Note: the PDK is modified. The flow below ran on ASAP7 with modified .lib files, in which the cells' delays, pin capacitances and power were randomly rescaled. The results are therefore not those of the original ASAP7. The other PDK files (.lef, .gds, wire RC) are unchanged.

## src/rtl/dp_sched_pkg.sv

```systemverilog
// Shared types for the data plane tx scheduler: FSM states, id/packet widths, timer helper.
// Pure definitions; no latency and no backpressure of its own.
package dp_sched_pkg;

  localparam int ID_W  = 16;
  localparam int PKT_W = 32;
  localparam int TMR_W = 8;

  typedef enum logic [2:0] {
    ST_IDLE,
    ST_RESERVE,
    ST_WAIT_ACK,
    ST_LAUNCH,
    ST_WAIT_DONE,
    ST_RELEASE,
    ST_FAIL
  } state_t;

  // Saturating increment so a stuck timer never wraps back under its threshold.
  function automatic logic [TMR_W-1:0] sat_inc(input logic [TMR_W-1:0] v);
    return (v == '1) ? v : v + 1'b1;
  endfunction

endpackage

```

## src/rtl/data_plane_tx_scheduler_rr_arbiter.sv

```systemverilog
// Round-robin pick: first set req bit at or after ptr, cyclically; one-hot and index out.
// Purely combinational, zero latency; no backpressure (gnt is zero when req is zero).
module rr_arbiter #(
  parameter int N    = 4,
  parameter int IDXW = $clog2(N)
) (
  input  logic [N-1:0]    req,
  input  logic [IDXW-1:0] ptr,
  output logic [N-1:0]    gnt,
  output logic [IDXW-1:0] idx
);

  logic            found;
  logic [IDXW-1:0] cand;

  always_comb begin
    gnt   = '0;
    idx   = '0;
    found = 1'b0;
    cand  = '0;
    for (int i = 0; i < N; i++) begin
      cand = IDXW'((int'(ptr) + i) % N);
      if (!found && req[cand]) begin
        found     = 1'b1;
        gnt[cand] = 1'b1;
        idx       = cand;
      end
    end
  end

endmodule

```

## src/rtl/data_plane_tx_scheduler.sv

```systemverilog
// Shares the data plane transmitter: arbitrate, reserve via control plane, launch, await completion.
// Latency: grant 1 cycle after req, strobe 1 later; requesters hold req until done/fail (no other backpressure).
module data_plane_tx_scheduler
  import dp_sched_pkg::*;
#(
  parameter int NUM_REQ      = 4,
  parameter int ACK_TIMEOUT  = 15,
  parameter int MAX_RETRY    = 3,
  parameter int DONE_TIMEOUT = 31
) (
  input  logic                    clk,
  input  logic                    rst,
  input  logic [ID_W-1:0]         node_id,
  input  logic [NUM_REQ-1:0]      req,
  input  logic [NUM_REQ*ID_W-1:0] req_dest,
  output logic [NUM_REQ-1:0]      grant,
  output logic [NUM_REQ-1:0]      done,
  output logic [NUM_REQ-1:0]      fail,
  output logic                    ctrl_tx_valid,
  output logic [PKT_W-1:0]        ctrl_tx_packet,
  input  logic                    ctrl_ack,
  input  logic [ID_W-1:0]         ctrl_ack_src,
  output logic                    data_tx_flag,
  input  logic                    data_tx_complete_flag,
  output logic                    busy
);

  localparam int IDXW = $clog2(NUM_REQ);
  localparam logic [TMR_W-1:0] ACK_TO  = TMR_W'(ACK_TIMEOUT);
  localparam logic [TMR_W-1:0] DONE_TO = TMR_W'(DONE_TIMEOUT);
  localparam logic [7:0]       RETRY_MAX = 8'(MAX_RETRY);

  state_t            state_q, state_d;
  logic [ID_W-1:0]   dest_q;
  logic [IDXW-1:0]   rr_ptr;
  logic [7:0]        retry_q;
  logic [TMR_W-1:0]  timer_q;

  logic [NUM_REQ-1:0] arb_gnt;
  logic [IDXW-1:0]    arb_idx;
  logic [ID_W-1:0]    arb_dest;
  logic [TMR_W-1:0]   timer_inc;
  logic [7:0]         retry_inc;
  logic               ack_hit, ack_to, done_to, self_dest;

  rr_arbiter #(.N(NUM_REQ), .IDXW(IDXW)) u_arb (
    .req (req),
    .ptr (rr_ptr),
    .gnt (arb_gnt),
    .idx (arb_idx)
  );

  assign arb_dest  = req_dest[arb_idx*ID_W +: ID_W];
  assign timer_inc = sat_inc(timer_q);
  assign retry_inc = retry_q + 8'd1;
  // Timeouts fire when the count being written reaches the threshold.
  assign ack_to    = (timer_inc >= ACK_TO);
  assign done_to   = (timer_inc >= DONE_TO);
  assign ack_hit   = ctrl_ack && (ctrl_ack_src == dest_q);
  assign self_dest = (dest_q == node_id);

  always_ff @(posedge clk or negedge rst) begin
    if (!rst) state_q <= ST_IDLE;
    else      state_q <= state_d;
  end

  always_comb begin
    state_d = state_q;
    case (state_q)
      ST_IDLE:      if (|req) state_d = ST_RESERVE;
      ST_RESERVE:   state_d = self_dest ? ST_FAIL : ST_WAIT_ACK;
      ST_WAIT_ACK: begin
        if (ack_hit)     state_d = ST_LAUNCH;
        else if (ack_to) state_d = (retry_inc < RETRY_MAX) ? ST_RESERVE : ST_FAIL;
      end
      ST_LAUNCH:    state_d = ST_WAIT_DONE;
      ST_WAIT_DONE: begin
        if (data_tx_complete_flag) state_d = ST_RELEASE;
        else if (done_to)          state_d = ST_FAIL;
      end
      ST_RELEASE,
      ST_FAIL:      state_d = ST_IDLE;
      default:      state_d = ST_IDLE;
    endcase
  end

  always_comb begin
    data_tx_flag = (state_q == ST_LAUNCH);
    done         = (state_q == ST_RELEASE) ? grant : '0;
    fail         = (state_q == ST_FAIL)    ? grant : '0;
    busy         = (state_q != ST_IDLE);
  end

  always_ff @(posedge clk or negedge rst) begin
    if (!rst) begin
      grant          <= '0;
      dest_q         <= '0;
      rr_ptr         <= '0;
      retry_q        <= '0;
      timer_q        <= '0;
      ctrl_tx_valid  <= 1'b0;
      ctrl_tx_packet <= '0;
    end else begin
      ctrl_tx_valid <= 1'b0;
      case (state_q)
        ST_IDLE: begin
          timer_q <= '0;
          if (|req) begin
            grant  <= arb_gnt;
            dest_q <= arb_dest;
            rr_ptr <= (arb_idx == IDXW'(NUM_REQ-1)) ? '0 : arb_idx + 1'b1;
          end
        end
        ST_RESERVE: begin
          timer_q <= '0;
          // A self-addressed request never reaches the control plane.
          if (!self_dest) begin
            ctrl_tx_valid  <= 1'b1;
            ctrl_tx_packet <= {dest_q, node_id};
          end
        end
        ST_WAIT_ACK: begin
          timer_q <= timer_inc;
          if (!ack_hit && ack_to) retry_q <= retry_inc;
        end
        ST_LAUNCH:    timer_q <= '0;
        ST_WAIT_DONE: timer_q <= timer_inc;
        ST_RELEASE,
        ST_FAIL: begin
          grant   <= '0;
          retry_q <= '0;
        end
        default: ;
      endcase
    end
  end

endmodule

```

## config.mk

```make
export PLATFORM = asap7
export DESIGN_NAME = data_plane_tx_scheduler
export DESIGN_NICKNAME = d
export VERILOG_FILES = /design/src/rtl/dp_sched_pkg.sv /design/src/rtl/data_plane_tx_scheduler_rr_arbiter.sv /design/src/rtl/data_plane_tx_scheduler.sv
export SDC_FILE = /design/constraint.sdc
export NUM_CORES = 1
export LEC_CHECK = 0
export BUFFER_PORTS_ARGS = -buffer_cell BUFx4_ASAP7_75t_R
export CORE_MARGIN = 1
export CORE_UTILIZATION = 35
export CORNER = TC
export CTS_BUF_LIST = BUFx2_ASAP7_75t_R BUFx4_ASAP7_75t_R BUFx8_ASAP7_75t_R
export DETAILED_ROUTE_END_ITERATION = 6
export GPL_ROUTABILITY_DRIVEN = 0
export HOLD_SLACK_MARGIN = 10.0
export PLACE_DENSITY = 0.56
export SYNTH_ARGS = -nofsm -noshare
export SYNTH_HDL_FRONTEND = slang
export SYNTH_SLANG_ARGS = --single-unit
export TC_NLDM_LIB_FILES = /design/modified/asap7sc7p5t_AO_RVT_TT_nldm_211120.lib /design/modified/asap7sc7p5t_INVBUF_RVT_TT_nldm_220122.lib /design/modified/asap7sc7p5t_OA_RVT_TT_nldm_211120.lib /design/modified/asap7sc7p5t_SIMPLE_RVT_TT_nldm_211120.lib /design/modified/asap7sc7p5t_SEQ_RVT_TT_nldm_220123.lib
```

## constraint.sdc

```tcl
# times in ps, capacitances in fF
create_clock -name clk -period 400 [get_ports clk]
set_input_delay 20 -clock clk [delete_from_list [all_inputs] [get_ports clk]]
set_output_delay 20 -clock clk [all_outputs]
set_load 5 [all_outputs]
```

## asap7_excerpts/config.mk

```make
# Some lines of asap7/config.mk
# The design's config.mk overrides what is set with ?=.
export DONT_USE_CELLS          = *x1p*_ASAP7* *xp*_ASAP7*
export DONT_USE_CELLS          += SDF* ICG*
export IO_PLACER_H             ?= M4
export IO_PLACER_V             ?= M5
export PLACE_DENSITY ?= 0.60
export MIN_ROUTING_LAYER       ?= M2
export MIN_CLK_ROUTING_LAYER   ?= M4
export MAX_ROUTING_LAYER       ?= M7
```

## asap7_excerpts/tech.lef

```lef
# Some lines of asap7/lef/asap7_tech_1x_201209.lef
LAYER M2
  TYPE ROUTING ;
  DIRECTION HORIZONTAL ;
  WIDTH 0.018 ;
  PITCH 0.045 0.036 ;
END M2
LAYER M3
  TYPE ROUTING ;
  DIRECTION VERTICAL ;
  PITCH 0.036 ;
  WIDTH 0.018 ;
END M3
LAYER M4
  TYPE ROUTING ;
  DIRECTION HORIZONTAL ;
  PITCH 0.048 ;
  WIDTH 0.024 ;
END M4
LAYER M5
  TYPE ROUTING ;
  DIRECTION VERTICAL ;
  PITCH 0.048 ;
  WIDTH 0.024 ;
END M5
LAYER M6
  TYPE ROUTING ;
  DIRECTION HORIZONTAL ;
  PITCH 0.064 ;
  WIDTH 0.032 ;
END M6
LAYER M7
  TYPE ROUTING ;
  DIRECTION VERTICAL ;
  PITCH 0.064 ;
  WIDTH 0.032 ;
  TYPE ROUTING ;
  DIRECTION VERTICAL ;
END M7
# Some lines of asap7/lef/asap7sc7p5t_28_R_1x_220121a.lef
SITE asap7sc7p5t
  CLASS CORE ;
  SIZE 0.054 BY 0.270 ;
END asap7sc7p5t
```

## asap7_excerpts/setRC.tcl

```tcl
# Some lines of asap7/setRC.tcl
# Resistance in kohm and capacitance in fF, per um of wire. Final timing uses extracted values instead.
set_layer_rc -layer M2 -resistance 4.62311E-02 -capacitance 1.84542E-01
set_layer_rc -layer M3 -resistance 3.63251E-02 -capacitance 1.53955E-01
set_layer_rc -layer M4 -resistance 2.03083E-02 -capacitance 1.89434E-01
set_layer_rc -layer M5 -resistance 1.93005E-02 -capacitance 1.71593E-01
set_layer_rc -layer M6 -resistance 1.18619E-02 -capacitance 1.76146E-01
set_layer_rc -layer M7 -resistance 1.25311E-02 -capacitance 1.47030E-01
set_wire_rc -signal -resistance 3.23151E-02 -capacitance 1.73323E-01
set_wire_rc -clock -resistance 5.13971E-02 -capacitance 1.44549E-01
```

## asap7_excerpts/modified/cells.lib

```liberty
/* Modified .lib (not the original ASAP7 values) */
/* Excerpt of the modified library that the flow read. Cells: for some kinds of gate, the type with
   the most instances after synthesis of run 1. Some cells of the worst setup path after layout of
   run 1 are included. Some of that path's arcs have their delay table, with only the index points
   near the path's slews and loads. Of an arc's conditions, only those that set its delay on the
   path are kept. Further tables are examples, with their first few index points only. All files
   have the units and conditions of the first. Everything else is left out. */
/* /design/modified/asap7sc7p5t_AO_RVT_TT_nldm_211120.lib (modified) */
library (asap7sc7p5t_AO_RVT_TT_nldm_211120) {
  delay_model : table_lookup;
  capacitive_load_unit (1,ff);
  leakage_power_unit : "1pW";
  time_unit : "1ps";
  voltage_unit : "1V";
  nom_voltage : 0.7;
  lu_table_template (delay_template_7x7_x1) {
    variable_1 : input_net_transition;
    variable_2 : total_output_net_capacitance;
  }
  cell (AO21x1_ASAP7_75t_R) {
    area : 0.08748;
    leakage_power () {
      value : 118.906;
    }
    pin (Y) {
      direction : output;
      function : "(A1 * A2) + (B)";
      max_capacitance : 46.08;
    }
    pin (A1) {
      direction : input;
      capacitance : 0.539344;
      rise_capacitance : 0.539344;
      fall_capacitance : 0.531055;
    }
    pin (A2) {
      direction : input;
      capacitance : 0.552919;
      rise_capacitance : 0.552919;
      fall_capacitance : 0.552522;
    }
    pin (B) {
      direction : input;
      capacitance : 0.553615;
      rise_capacitance : 0.547575;
      fall_capacitance : 0.553615;
    }
  }
  cell (AO22x1_ASAP7_75t_R) {
    area : 0.13122;
    pin (Y) {
      direction : output;
      function : "(A1 * A2) + (B1 * B2)";
      max_capacitance : 46.08;
      timing () {
        related_pin : "B2";
        timing_sense : positive_unate;
        timing_type : combinational;
        when : "(!A1 * A2 * B1)";
        cell_fall (delay_template_7x7_x1) {
          index_1 ("20, 40");
          index_2 ("0.72, 1.44");
          values ( \
            "27.0718, 30.1954", \
            "32.7032, 35.8483" \
          );
        }
      }
    }
    pin (A1) {
      direction : input;
      capacitance : 0.362087;
      rise_capacitance : 0.362087;
      fall_capacitance : 0.361554;
    }
    pin (A2) {
      direction : input;
      capacitance : 0.396319;
      rise_capacitance : 0.392131;
      fall_capacitance : 0.396319;
    }
    pin (B1) {
      direction : input;
      capacitance : 0.385024;
      rise_capacitance : 0.385024;
      fall_capacitance : 0.379841;
    }
    pin (B2) {
      direction : input;
      capacitance : 0.410739;
      rise_capacitance : 0.410739;
      fall_capacitance : 0.410542;
    }
  }
}
/* /design/modified/asap7sc7p5t_INVBUF_RVT_TT_nldm_220122.lib (modified) */
library (asap7sc7p5t_INVBUF_RVT_TT_nldm_211120) {
  lu_table_template (delay_template_7x7_x1) {
    variable_1 : input_net_transition;
    variable_2 : total_output_net_capacitance;
  }
  cell (BUFx2_ASAP7_75t_R) {
    area : 0.0729;
    leakage_power () {
      value : 122.783;
    }
    pin (Y) {
      direction : output;
      function : "A";
      max_capacitance : 92.16;
      timing () {
        related_pin : "A";
        timing_sense : positive_unate;
        timing_type : combinational;
        cell_rise (delay_template_7x7_x1) {
          index_1 ("5, 10, 20");
          index_2 ("1.44, 2.88, 5.76");
          values ( \
            "19.5386, 23.364, 30.2573", \
            "21.5895, 25.3346, 32.3542", \
            "25.3168, 29.0871, 35.95" \
          );
        }
      }
    }
    pin (A) {
      direction : input;
      capacitance : 0.534279;
      rise_capacitance : 0.534279;
      fall_capacitance : 0.53423;
    }
  }
  cell (INVx1_ASAP7_75t_R) {
    area : 0.04374;
    leakage_power () {
      value : 83.3888;
    }
    pin (Y) {
      direction : output;
      function : "!A";
      max_capacitance : 46.08;
      timing () {
        related_pin : "A";
        timing_sense : negative_unate;
        timing_type : combinational;
        cell_rise (delay_template_7x7_x1) {
          index_1 ("5, 10, 20");
          index_2 ("0.72, 1.44");
          values ( \
            "4.55872, 6.49523", \
            "5.74158, 7.66649", \
            "7.65151, 10.0773" \
          );
        }
      }
    }
    pin (A) {
      direction : input;
      capacitance : 0.502142;
      rise_capacitance : 0.502142;
      fall_capacitance : 0.501914;
    }
  }
}
/* /design/modified/asap7sc7p5t_OA_RVT_TT_nldm_211120.lib (modified) */
library (asap7sc7p5t_OA_RVT_TT_nldm_211120) {
  lu_table_template (delay_template_7x7_x1) {
    variable_1 : input_net_transition;
    variable_2 : total_output_net_capacitance;
  }
  power_lut_template (power_template_7x7_x1) {
    variable_1 : input_transition_time;
    variable_2 : total_output_net_capacitance;
  }
  cell (OA21x2_ASAP7_75t_R) {
    area : 0.10206;
    leakage_power () {
      value : 181.378;
    }
    pin (Y) {
      direction : output;
      function : "(A1 * B) + (A2 * B)";
      max_capacitance : 92.16;
      timing () {
        related_pin : "A2";
        timing_sense : positive_unate;
        timing_type : combinational;
        cell_rise (delay_template_7x7_x1) {
          index_1 ("10, 20");
          index_2 ("1.44, 2.88");
          values ( \
            "14.2733, 16.6613", \
            "16.303, 18.7128" \
          );
        }
      }
      internal_power () {
        related_pin : "B";
        when : "(!A1 * A2)";
        rise_power (power_template_7x7_x1) {
          index_1 ("5, 10, 20");
          index_2 ("1.44, 2.88, 5.76");
          values ( \
            "0.140738, 0.147539, 0.15444", \
            "0.137738, 0.144334, 0.151411", \
            "0.134347, 0.137401, 0.145087" \
          );
        }
      }
    }
    pin (A1) {
      direction : input;
      capacitance : 0.593512;
      rise_capacitance : 0.585445;
      fall_capacitance : 0.593512;
    }
    pin (A2) {
      direction : input;
      capacitance : 0.625833;
      rise_capacitance : 0.624799;
      fall_capacitance : 0.625833;
    }
    pin (B) {
      direction : input;
      capacitance : 0.61274;
      rise_capacitance : 0.61274;
      fall_capacitance : 0.604669;
    }
  }
}
/* /design/modified/asap7sc7p5t_SIMPLE_RVT_TT_nldm_211120.lib (modified) */
library (asap7sc7p5t_SIMPLE_RVT_TT_nldm_211120) {
  lu_table_template (delay_template_7x7_x1) {
    variable_1 : input_net_transition;
    variable_2 : total_output_net_capacitance;
  }
  power_lut_template (power_template_7x7_x1) {
    variable_1 : input_transition_time;
    variable_2 : total_output_net_capacitance;
  }
  cell (AND2x2_ASAP7_75t_R) {
    area : 0.08748;
    leakage_power () {
      value : 131.812;
    }
    pin (Y) {
      direction : output;
      function : "(A * B)";
      max_capacitance : 92.16;
      timing () {
        related_pin : "A";
        timing_sense : positive_unate;
        timing_type : combinational;
        cell_rise (delay_template_7x7_x1) {
          index_1 ("5, 10, 20");
          index_2 ("1.44, 2.88");
          values ( \
            "14.1276, 16.7327", \
            "15.0082, 17.6054", \
            "16.6866, 19.2794" \
          );
        }
      }
    }
    pin (A) {
      direction : input;
      capacitance : 0.362494;
      rise_capacitance : 0.362494;
      fall_capacitance : 0.352577;
    }
    pin (B) {
      direction : input;
      capacitance : 0.394741;
      rise_capacitance : 0.394519;
      fall_capacitance : 0.394741;
    }
  }
  cell (NAND2x1_ASAP7_75t_R) {
    area : 0.08748;
    leakage_power () {
      value : 94.8849;
    }
    pin (Y) {
      direction : output;
      function : "(!A) + (!B)";
      max_capacitance : 46.08;
      timing () {
        related_pin : "A";
        timing_sense : negative_unate;
        timing_type : combinational;
        cell_rise (delay_template_7x7_x1) {
          index_1 ("5, 10, 20");
          index_2 ("0.72, 1.44");
          values ( \
            "6.84889, 8.80526", \
            "7.98105, 10.0016", \
            "10.3955, 12.378" \
          );
        }
      }
    }
    pin (A) {
      direction : input;
      capacitance : 0.831754;
      rise_capacitance : 0.831754;
      fall_capacitance : 0.801336;
    }
    pin (B) {
      direction : input;
      capacitance : 0.831878;
      rise_capacitance : 0.830628;
      fall_capacitance : 0.831878;
    }
  }
  cell (NOR2x1_ASAP7_75t_R) {
    area : 0.08748;
    leakage_power () {
      value : 79.6009;
    }
    pin (Y) {
      direction : output;
      function : "(!A * !B)";
      max_capacitance : 46.08;
      timing () {
        related_pin : "A";
        timing_sense : negative_unate;
        timing_type : combinational;
        cell_rise (delay_template_7x7_x1) {
          index_1 ("10, 20, 40");
          index_2 ("5.76, 11.52, 23.04");
          values ( \
            "36.4154, 62.8595, 115.69", \
            "39.7518, 66.2479, 119.097", \
            "46.1434, 72.702, 125.429" \
          );
        }
      }
    }
    pin (A) {
      direction : input;
      capacitance : 1.09148;
      rise_capacitance : 1.05048;
      fall_capacitance : 1.09148;
    }
    pin (B) {
      direction : input;
      capacitance : 1.10873;
      rise_capacitance : 1.10873;
      fall_capacitance : 1.10603;
    }
  }
  cell (OR3x1_ASAP7_75t_R) {
    area : 0.08748;
    leakage_power () {
      value : 93.8472;
    }
    pin (Y) {
      direction : output;
      function : "(A) + (B) + (C)";
      max_capacitance : 46.08;
    }
    pin (A) {
      direction : input;
      capacitance : 0.544188;
      rise_capacitance : 0.544188;
      fall_capacitance : 0.542259;
    }
    pin (B) {
      direction : input;
      capacitance : 0.508817;
      rise_capacitance : 0.498404;
      fall_capacitance : 0.508817;
    }
    pin (C) {
      direction : input;
      capacitance : 0.50908;
      rise_capacitance : 0.497695;
      fall_capacitance : 0.50908;
    }
  }
  cell (OR4x1_ASAP7_75t_R) {
    area : 0.10206;
    pin (Y) {
      direction : output;
      function : "(A) + (B) + (C) + (D)";
      max_capacitance : 46.08;
      timing () {
        related_pin : "C";
        timing_sense : positive_unate;
        timing_type : combinational;
        cell_fall (delay_template_7x7_x1) {
          index_1 ("5, 10");
          index_2 ("1.44, 2.88, 5.76");
          values ( \
            "35.2326, 41.0547, 50.7646", \
            "36.1617, 41.9756, 51.6862" \
          );
        }
      }
    }
    pin (A) {
      direction : input;
      capacitance : 0.548481;
      rise_capacitance : 0.548481;
      fall_capacitance : 0.545098;
    }
    pin (B) {
      direction : input;
      capacitance : 0.507707;
      rise_capacitance : 0.497788;
      fall_capacitance : 0.507707;
    }
    pin (C) {
      direction : input;
      capacitance : 0.503955;
      rise_capacitance : 0.494067;
      fall_capacitance : 0.503955;
    }
    pin (D) {
      direction : input;
      capacitance : 0.521853;
      rise_capacitance : 0.510409;
      fall_capacitance : 0.521853;
    }
  }
  cell (TIEHIx1_ASAP7_75t_R) {
    area : 0.04374;
    leakage_power () {
      value : 0.955748;
    }
    pin (H) {
      direction : output;
      function : "1";
    }
  }
  cell (XNOR2x2_ASAP7_75t_R) {
    area : 0.16038;
    leakage_power () {
      value : 196.326;
    }
    pin (Y) {
      direction : output;
      function : "(A * B) + (!A * !B)";
      max_capacitance : 92.16;
      timing () {
        related_pin : "A";
        timing_sense : positive_unate;
        timing_type : combinational;
        when : "B";
        cell_rise (delay_template_7x7_x1) {
          index_1 ("5, 10");
          index_2 ("1.44, 2.88");
          values ( \
            "14.5237, 16.9748", \
            "15.2894, 17.7402" \
          );
        }
      }
      internal_power () {
        related_pin : "B";
        when : "!A";
        rise_power (power_template_7x7_x1) {
          index_1 ("5, 10");
          index_2 ("1.44, 2.88");
          values ( \
            "0.646392, 0.656738", \
            "0.641166, 0.651083" \
          );
        }
      }
    }
    pin (A) {
      direction : input;
      capacitance : 0.826757;
      rise_capacitance : 0.823134;
      fall_capacitance : 0.826757;
    }
    pin (B) {
      direction : input;
      capacitance : 0.799296;
      rise_capacitance : 0.799296;
      fall_capacitance : 0.710404;
    }
  }
}
/* /design/modified/asap7sc7p5t_SEQ_RVT_TT_nldm_220123.lib (modified) */
library (asap7sc7p5t_SEQ_RVT_TT_nldm_220123) {
  lu_table_template (delay_template_7x7) {
    variable_1 : input_net_transition;
    variable_2 : total_output_net_capacitance;
  }
  power_lut_template (passive_power_template_7x1) {
    variable_1 : input_transition_time;
  }
  cell (DFFASRHQNx1_ASAP7_75t_R) {
    area : 0.37908;
    leakage_power () {
      value : 262.585;
    }
    pin (QN) {
      direction : output;
      function : "IQN";
      max_capacitance : 46.08;
      timing () {
        related_pin : "CLK";
        timing_sense : non_unate;
        timing_type : rising_edge;
        cell_fall (delay_template_7x7) {
          index_1 ("20, 40");
          index_2 ("2.88, 5.76");
          values ( \
            "52.0605, 61.7311", \
            "56.1412, 65.8148" \
          );
        }
      }
    }
    pin (CLK) {
      direction : input;
      capacitance : 0.374948;
      rise_capacitance : 0.374948;
      fall_capacitance : 0.373488;
      internal_power () {
        when : "(!D * !RESETN * !SETN * !QN)";
        rise_power (passive_power_template_7x1) {
          index_1 ("5, 10");
          values ( \
            "0.397851, 0.393521" \
          );
        }
      }
    }
    pin (D) {
      direction : input;
      capacitance : 0.45496;
      rise_capacitance : 0.45496;
      fall_capacitance : 0.452592;
    }
    pin (RESETN) {
      direction : input;
      capacitance : 0.59923;
      rise_capacitance : 0.59923;
      fall_capacitance : 0.597232;
    }
    pin (SETN) {
      direction : input;
      capacitance : 0.874355;
      rise_capacitance : 0.872564;
      fall_capacitance : 0.874355;
    }
    ff (IQN,IQNN) {
      clear : "!SETN";
      clocked_on : "CLK";
      next_state : "!D";
      preset : "!RESETN";
    }
  }
}
```

Results with the modified .lib:
# Cells and area after synthesis of run 1, for the excerpt's cell types
# cell count area_um2
set synth_cells_by_type {}
lappend synth_cells_by_type {DFFASRHQNx1 74 28.052}
lappend synth_cells_by_type {INVx1 61 2.668}
lappend synth_cells_by_type {OA21x2 57 5.817}
lappend synth_cells_by_type {AND2x2 44 3.849}
lappend synth_cells_by_type {NAND2x1 44 3.849}
lappend synth_cells_by_type {NOR2x1 33 2.887}
lappend synth_cells_by_type {AO21x1 30 2.624}
lappend synth_cells_by_type {XNOR2x2 26 4.170}
lappend synth_cells_by_type {BUFx2 22 1.604}
lappend synth_cells_by_type {OR3x1 16 1.400}
lappend synth_cells_by_type {OR4x1 15 1.531}
lappend synth_cells_by_type {AO22x1 4 0.525}
lappend synth_cells_by_type {TIEHIx1 1 0.044}
lappend synth_cells_by_type {{other types (24)} 88 11.270}
lappend synth_cells_by_type {{all cells} 515 70.290}

# Slew, load and delay along the final worst setup path of run 1
# With extracted wires. A load is pins plus wire; the timer also models wire resistance, so a delay can differ from the table's value at that load.
dict set report layout_launch {
  kind {reg-to-reg}
  launch_clk_at_ps 71.0
}
# cell arc edge_in_out input_wire_delay_ps input_transition_ps load_fF cell_delay_ps
set layout_arcs {}
lappend layout_arcs {DFFASRHQNx1 {CLK -> QN} {rise -> fall} 0.0 24.6 4.61 58.4}
lappend layout_arcs {AO22x1 {B2 -> Y} {fall -> fall} 0.8 37.9 0.56 31.4}
lappend layout_arcs {OR4x1 {C -> Y} {fall -> fall} 0.0 10.0 4.51 47.2}
lappend layout_arcs {NOR2x1 {A -> Y} {fall -> rise} 0.3 36.6 10.81 66.6}
lappend layout_arcs {AO221x1 {A2 -> Y} {rise -> rise} 4.2 122.2 0.97 45.8}
lappend layout_arcs {BUFx2 {A -> Y} {rise -> rise} 0.1 16.4 1.13 23.1}
lappend layout_arcs {OA21x2 {A2 -> Y} {rise -> rise} 0.2 10.7 0.58 13.0}
lappend layout_arcs {BUFx2 {A -> Y} {rise -> rise} 0.0 5.5 0.62 17.6}
dict set report layout_capture {
  arrival_time_ps 379.7
  required_ps 461.3
  slack_ps 81.6
}

Results with the modified .lib:
==> results.md, run 1 <==
- Run status: finished clean
- Ys async rst share: 1.000
- Worst setup SP type: flop
- Hold Path Stages: 3
- Critical path data arrival time: 380 ps
- Largest cells by area after synthesis: DFFASRHQNx1 40%, OA21x2 8.3%, XNOR2x2 5.9%, AND2x2 5.5%, NAND2x1 5.5%
- Die H: 16.17 um
- RR Startpoint: rr_ptr[1]
- Period utilization: 0.7960
- Share of layout cells above drive strength 1: 0.4939
- Adder-Cell Fraction of Synth Area: 0
- Top FF cell, synth: DFFASRHQNx1
- Fraction of the mapped netlist area in simple logic gates: 0.2334
- Clock transition at path regs: 27 ps
- Yosys cell types: 37
- Worst slew margin: 0.2566
- # DRC: 0
- Tmin final: 318.4 ps
- Largest area contributor in the netlist: DFFASRHQNx1
- Total wire length: 1.810 mm
- Pwr dens: 15,950 mW/mm^2
- Register bit total from synthesis: 74
- TritonCTS clock tree: done
- Post-CTS Setup Inserts: 0
- Max Clk Rate: 3.141 GHz
- Least-Margin Pin Slew: 237.9 ps
- Crit Path Class: flop to flop
- First-pass GRT wire length: 2.835 mm
- Final cell count without fillers: 918
- Max capacitance violation total: 0
- Post-route design area: 97.12 sq um
- Xor-xnor portion of the synthesized cell area: 0.05932
- Tot Pwr: 1.549 mW
- Most common cell after layout, fill and taps aside: BUFx4
- CTS Buffer Depth: 2
- Leak: 70.20 nW
- Largest net degree at the start of global routing: 75
- Register area share after synthesis: 0.3991
- Hold_sp: req[1]
- Setup TNS: 0 ps
- Vias/cell: 6.399
- Reg2reg path depth: 7
- Initial Utilization: 0.3552
- Root Driver: BUFx4
- Core area: 197.9 sq um
- Port Buffers: 150
- Number of global-route vias before repair: 5,583
- Uppermost layer routed: M5
- DRT M2 WL: 703 um
- Fin. max-slew vios: 0
- I/O pins: 151
- Layout Utilization: 0.4908
- Cells after synthesis: 515
- Final HPWL DP: 1.413 mm
- Inst Count DP: 813
- Vias: 5,874
- Setup Skew: 5.669 ps
- Final setup margin: 81.62 ps
- Gr ovfl total: 0
- 1st-pass router iterations: 4
- Most frequent cells in the layout: 159 x BUFx4, 89 x BUFx2, 74 x DFFASRHQNx1, 74 x TIEHIx1, 61 x INVx1
- Nets: 913
- Die footprint: 261.5 sq um
- Num Clock Sinks: 74
- Peak supply drop: 0.003852 V
- RR Endpoint: dest_q[11]
- Final Hold Viols: 0
- TritonCTS Buffers: 9
- Pre-CTS setup slack: 95.94 ps
- Worst skew pair latency: 73 ps
- Hold Crit Class: input pin to flop
- Largest family of logic cells by synthesized area: simple AND/OR/NAND/NOR gates
- Area fraction of the dominant cell type after synthesis: 0.3991
- Die X: 16.17 um
- Mapped Area: 70.29 sq um
- Min Hold Slack: 15.26 ps
- P&R area growth vs syn: 38.17%
- Number of antenna diodes: 0
- R2r setup slk: 82 ps
- CP max FO: 18
- Compound-Gate Fraction of Synth Area: 0.2269
- DRT iter0 DRCs: 172
- DR WL/cell: 1.972 um
- Row Count: 52
- M3 Wirelength: 854 um
- RSZ-0062 raised after global routing: false
- Mean Syn Cell Area: 0.1365 sq um
- M4 wire length: 170 um
- Synth warn: 1
- Number of routed nets with antenna violations: 0
- Hold Path Sink: grant[1]
- Worst EP required: 461 ps
- GRT Overall Usage: 0.08434
- Final setup fails: 0
- H-Tree Depth: 3
- Worst setup EP type: flop
- Post-DP Area: 89.05 sq um
report_power, final:
part	internal [mW]	leakage [nW]	total [mW]	switching (mW)
sequential	0.489	11.6	0.580	0.0908
combinational	0.444	56.4	0.848	0.404
clock	0.0438	2.26	0.121	0.0770
total	0.977	70.2	1.55	0.572
timing repair:
item	in CTS	in global routing
resized for setup	0	0
hold endpoints to repair	110	6
hold buffers	88	1
metal layers:
| metal | up-vias | GRT usage |
|---|---|---|
| M3 | 324 | 0.1657 |
| M7 | - | 0 |
| M1 | 2256 | - |
| M6 | 0 | 0 |
| M2 | 3214 | 0.1940 |
| M4 | 80 | 0.02928 |
| M5 | 0 | 0.02420 |
worst max-delay path, stage by stage, from the launching register on:
cell and delay, ps:
DFFASRHQNx1 58, AO22x1 31, OR4x1 47, NOR2x1 67
AO221x1 46, BUFx2 23, OA21x2 13, BUFx2 18
cell type report:
cell class                 instances  area [sq um]
fill                            1106         100.8
clock inverter                     7        0.6561
tie                               74         3.237
sequential                        74         28.05
multi-input combinational        347         36.52
tap                              104         3.033
clock buffer                       9        0.9185
timing repair buffer             241         21.97
inverter                          62         2.726
Yosys cell counts (all sizes together), types with 3 or more instances:
master,n
AND3,10
OR3,16
AO21,31
NAND2,44
XNOR2,26
OR4,15
AOI21,4
AND4,7
OAI22,3
BUF,31
DFFASRHQN,74
OR2,3
OAI21,7
AND2,44
OA211,7
AO32,5
OA21,57
INV,62
AO221,17
NOR2,34
AO22,4
flip-flops by register name, summed over array words and instances (netlist names):
register,flops
dest_q,16
state_q,3
ctrl_tx_valid,1
timer_q,8
rr_ptr,2
grant,4
ctrl_tx_packet,32
retry_q,8
kinds of logic (layout without fill, tap and decap cells):
kind of cell    count (synthesis)  count (layout)
buf+inv                        93             319
other cells                     1              74
compound gates                142             142
simple gates                  179             179
xor+xnor                       26              26
flops                          74              74
how the worst max path moves through the flow:
stage / startpoint / to / slack (ps)
after floorplan: dest_q[14] / ctrl_tx_packet[25] / 149
after global placement: dest_q[14] / ctrl_tx_packet[14] / 102
after detailed placement: dest_q[11] / ctrl_tx_packet[3] / 96
after CTS: rr_ptr[1] / dest_q[14] / 80
after global routing: rr_ptr[1] / dest_q[14] / 68
final: rr_ptr[1] / dest_q[11] / 82
Note: power is estimated with default switching activity, not from simulation.
==> inputs of run 2 (changes only) <==
--- a/config.mk
+++ b/config.mk
@@ -5,6 +5,7 @@
 export SDC_FILE = /design/constraint.sdc
 export NUM_CORES = 1
 export LEC_CHECK = 0
+export ABC_AREA = 1
 export BUFFER_PORTS_ARGS = -buffer_cell BUFx4_ASAP7_75t_R
 export CORE_MARGIN = 1
 export CORE_UTILIZATION = 35
@@ -13,7 +14,7 @@
 export DETAILED_ROUTE_END_ITERATION = 6
 export GPL_ROUTABILITY_DRIVEN = 0
 export HOLD_SLACK_MARGIN = 10.0
-export PLACE_DENSITY = 0.56
+export PLACE_DENSITY = 0.57
 export SYNTH_ARGS = -nofsm -noshare
 export SYNTH_HDL_FRONTEND = slang
 export SYNTH_SLANG_ARGS = --single-unit
==> constraint.sdc (replaced) <==
# times in ps, capacitances in fF
create_clock -name clk -period 270 [get_ports clk]
set_input_delay 13.5 -clock clk [delete_from_list [all_inputs] [get_ports clk]]
set_output_delay 13.5 -clock clk [all_outputs]
set_load 5 [all_outputs]
Results with the modified .lib:
==> results.md, run 2 <==
- Worst slew margin: 0.5288 (+0.2722)
- P&R area growth vs syn: 44.01%
- Max Clk Rate: 3.801 GHz (+21%)
- Fin. max-slew vios: 0 (unchanged)
- Vias: 7,039 (+20%)
- Clock transition at path regs: 26 ps (about the same)
- Footprint of the multi-input gates: 47.72 sq um (+31%)
- Port Buffers: 150 (unchanged)
- Period utilization: 0.9745 (+0.1785)
- Number of routed nets with antenna violations: 0 (unchanged)
- Setup Skew: 5.498 ps (-0.1709 ps)
- Register area share after synthesis: 0.3242 (-0.07491)
- Final Hold Viols: 0 (unchanged)
- Fill count: 1,284 (+16%)
- Count leader, synth: INVx1
- Cells after synthesis: 716 (+39%)
- Most frequent cells in the layout: 198 x BUFx2, 173 x INVx1, 159 x BUFx4, 147 x NAND2x1, 76 x OAI21x1
- Crit Path Class: flop to flop
- Yosys cell types: 25 (-32%)
- Worst setup EP type: flop
- Largest cells by area after synthesis: DFFASRHQNx1 32%, NAND2x1 15%, OAI21x1 10%, NAND3x1 8.9%, INVx1 8.7%
- CP startpoint: rr_ptr[0]
- Run status: finished clean
- Critical path data arrival time: 326 ps (-54 ps)
- Post-route design area: 124.6 sq um (+28%)
- Initial Utilization: 0.3590 (+0.003828)
- Pre-CTS setup slack: 7.590 ps (-88.35 ps)
- # DRC: 0 (unchanged)
- DRT iter0 DRCs: 124 (-28%)
- Number of antenna diodes: 0 (unchanged)
- Ys async rst share: 1.000 (unchanged)
- Worst EP required: 333 ps (-128 ps)
- Number of global-route vias before repair: 6,938 (+24%)
- First-pass GRT wire length: 3.364 mm (+19%)
- Num Clock Sinks: 74 (unchanged)
- Max capacitance violation total: 0 (unchanged)
- Leak: 95.38 nW (+36%)
- Die footprint: 314.1 sq um (+20%)
- GRT Overall Usage: 0.08163 (-0.002714)
- Most flops, register: ctrl_tx_packet
- Synth warn: 1 (unchanged)
- Die H: 17.72 um (+9.6%)
- Total wire length: 2.058 mm (+14%)
- Mean Syn Cell Area: 0.1209 sq um (-11%)
- Most common cell after layout, fill and taps aside: BUFx2
- Core area: 241.0 sq um (+22%)
- DR WL/cell: 1.633 um (-17%)
- Post-DP Area: 108.0 sq um (+21%)
- 1st-pass router iterations: 3 (-1)
- Final HPWL DP: 1.524 mm (+7.9%)
- Reg area: 28.05 sq um (unchanged)
- Vias/cell: 5.587 (-13%)
- Root Driver: BUFx4
- Nets: 1,245 (+36%)
- Final setup fails: 0 (unchanged)
- Max FFs per register: 32 (unchanged)
- Tot Pwr: 3.138 mW (+100%)
- Top Registers: ctrl_tx_packet: 32 flops, dest_q: 16 flops
- H-Tree Depth: 3 (unchanged)
- Worst skew pair latency: 75 ps (+2 ps)
- TritonCTS clock tree: done
- Hold Crit Class: input pin to asynchronous set/reset pin
- Gr ovfl total: 0 (unchanged)
- Top FF cell, synth: DFFASRHQNx1
- Die X: 17.72 um (+9.6%)
- Largest area contributor in the netlist: DFFASRHQNx1
- I/O pins: 151 (unchanged)
- Final setup margin: 6.897 ps (-74.72 ps)
- CP max FO: 32 (+14)
- Least-Margin Pin Slew: 150.8 ps (-87.11 ps)
- Worst setup SP type: flop
- Area fraction of the dominant cell type after synthesis: 0.3242 (-0.07491)
- Mapped Area: 86.53 sq um (+23%)
- Row Count: 57 (+9.6%)
- Pwr dens: 25,190 mW/mm^2 (+58%)
- Share of layout cells above drive strength 1: 0.4276 (-0.06628)
- TritonCTS Buffers: 9 (unchanged)
- Tmin final: 263.1 ps (-55.28 ps)
- Largest net degree at the start of global routing: 56 (-25%)
- CTS Buffer Depth: 2 (unchanged)
- Peak supply drop: 0.009117 V (+140%)
- Most frequent cells after synthesis: 173 x INVx1, 147 x NAND2x1, 76 x OAI21x1, 74 x DFFASRHQNx1, 48 x NAND3x1
- RR Startpoint: rr_ptr[0]
- Register bit total from synthesis: 74 (unchanged)
==> run 2: timing repair <==
action / CTS / global route
setup buffers: 0 / 4
gates resized for setup: 0 / 2
endpoints found under the hold margin: 110 / 2
hold buffers: 195 / 2
setup endpoints to repair: 0 / 16
==> run 2: layer usage <==
| metal | up-vias | track usage | routed length (um) |
|---|---|---|---|
| M1 | 2956 | - | - |
| M2 | 3718 | 0.1861 | 856 |
| M3 | 273 | 0.1645 | 990 |
| M4 | 92 | 0.01956 | 118 |
| M5 | 0 | 0.02798 | 93 |
| M6 | 0 | 0 | 0 |
| M7 | - | 0 | 0 |
==> run 2: final cells by class <==
cell class,count,area share
repair buffers,367,0.2581
tie cells,74,0.02597
inverters,187,0.06751
clock inverters,6,0.004914
well taps,114,0.02668
flip-flops and latches,74,0.2251
clock buffers,10,0.008775
multi-input cells,428,0.3829
==> run 2: cell families after synthesis <==
group | Yosys count | share of synthesized area
AND/OR/NAND/NOR | 245 | 0.2932
buffers and inverters | 213 | 0.1238
flip-flops | 74 | 0.3242
other | 1 | 0.0005055
AO/OA/AOI/OAI | 152 | 0.2007
XOR/XNOR | 31 | 0.05762
==> run 2: worst paths after layout <==
kind,slack [ps],endpoint,cells after the start
max reg2reg,7,dest_q[4],14
min reg2reg,38,retry_q[7],1
max in group asynchronous,159,timer_q[6],4
min in group clk,13,dest_q[9],7
min,12,retry_q[2],3
max,7,dest_q[4],14
==> run 2: stage by stage <==
stage	hold WS [ps]	std cells	utilization	TNS, ps
final	12.26	1260	0.5171	0
after global routing	10.05	1260	0.5171	-1.440
after CTS	10.29	1254	0.5141	0
after detailed placement	37.66	1043	0.4480	0
after global placement	38.25	1043	0.4480	0
after floorplan	-1.737	789	-	0
==> run 2: power breakdown <==
part / internal, mW / switching (mW)
Clock: 0.0747 / 0.119
Combinational: 0.912 / 1.18
Sequential: 0.738 / 0.117
Total: 1.72 / 1.41
==> run 2: critical path, stage by stage, from the launching register on <==
cell and delay [ps]:
DFFASRHQNx1 54, BUFx6f 28, XOR2x1 19, INVx2 12, NAND2x2 7, NAND2x2 10
OAI21x1 7, INVx1 7, OAI21x1 11, BUFx10 38, NAND3x1 16, NAND2x1 8
OAI21x1 9, OAI21x1 6, INVx1 5
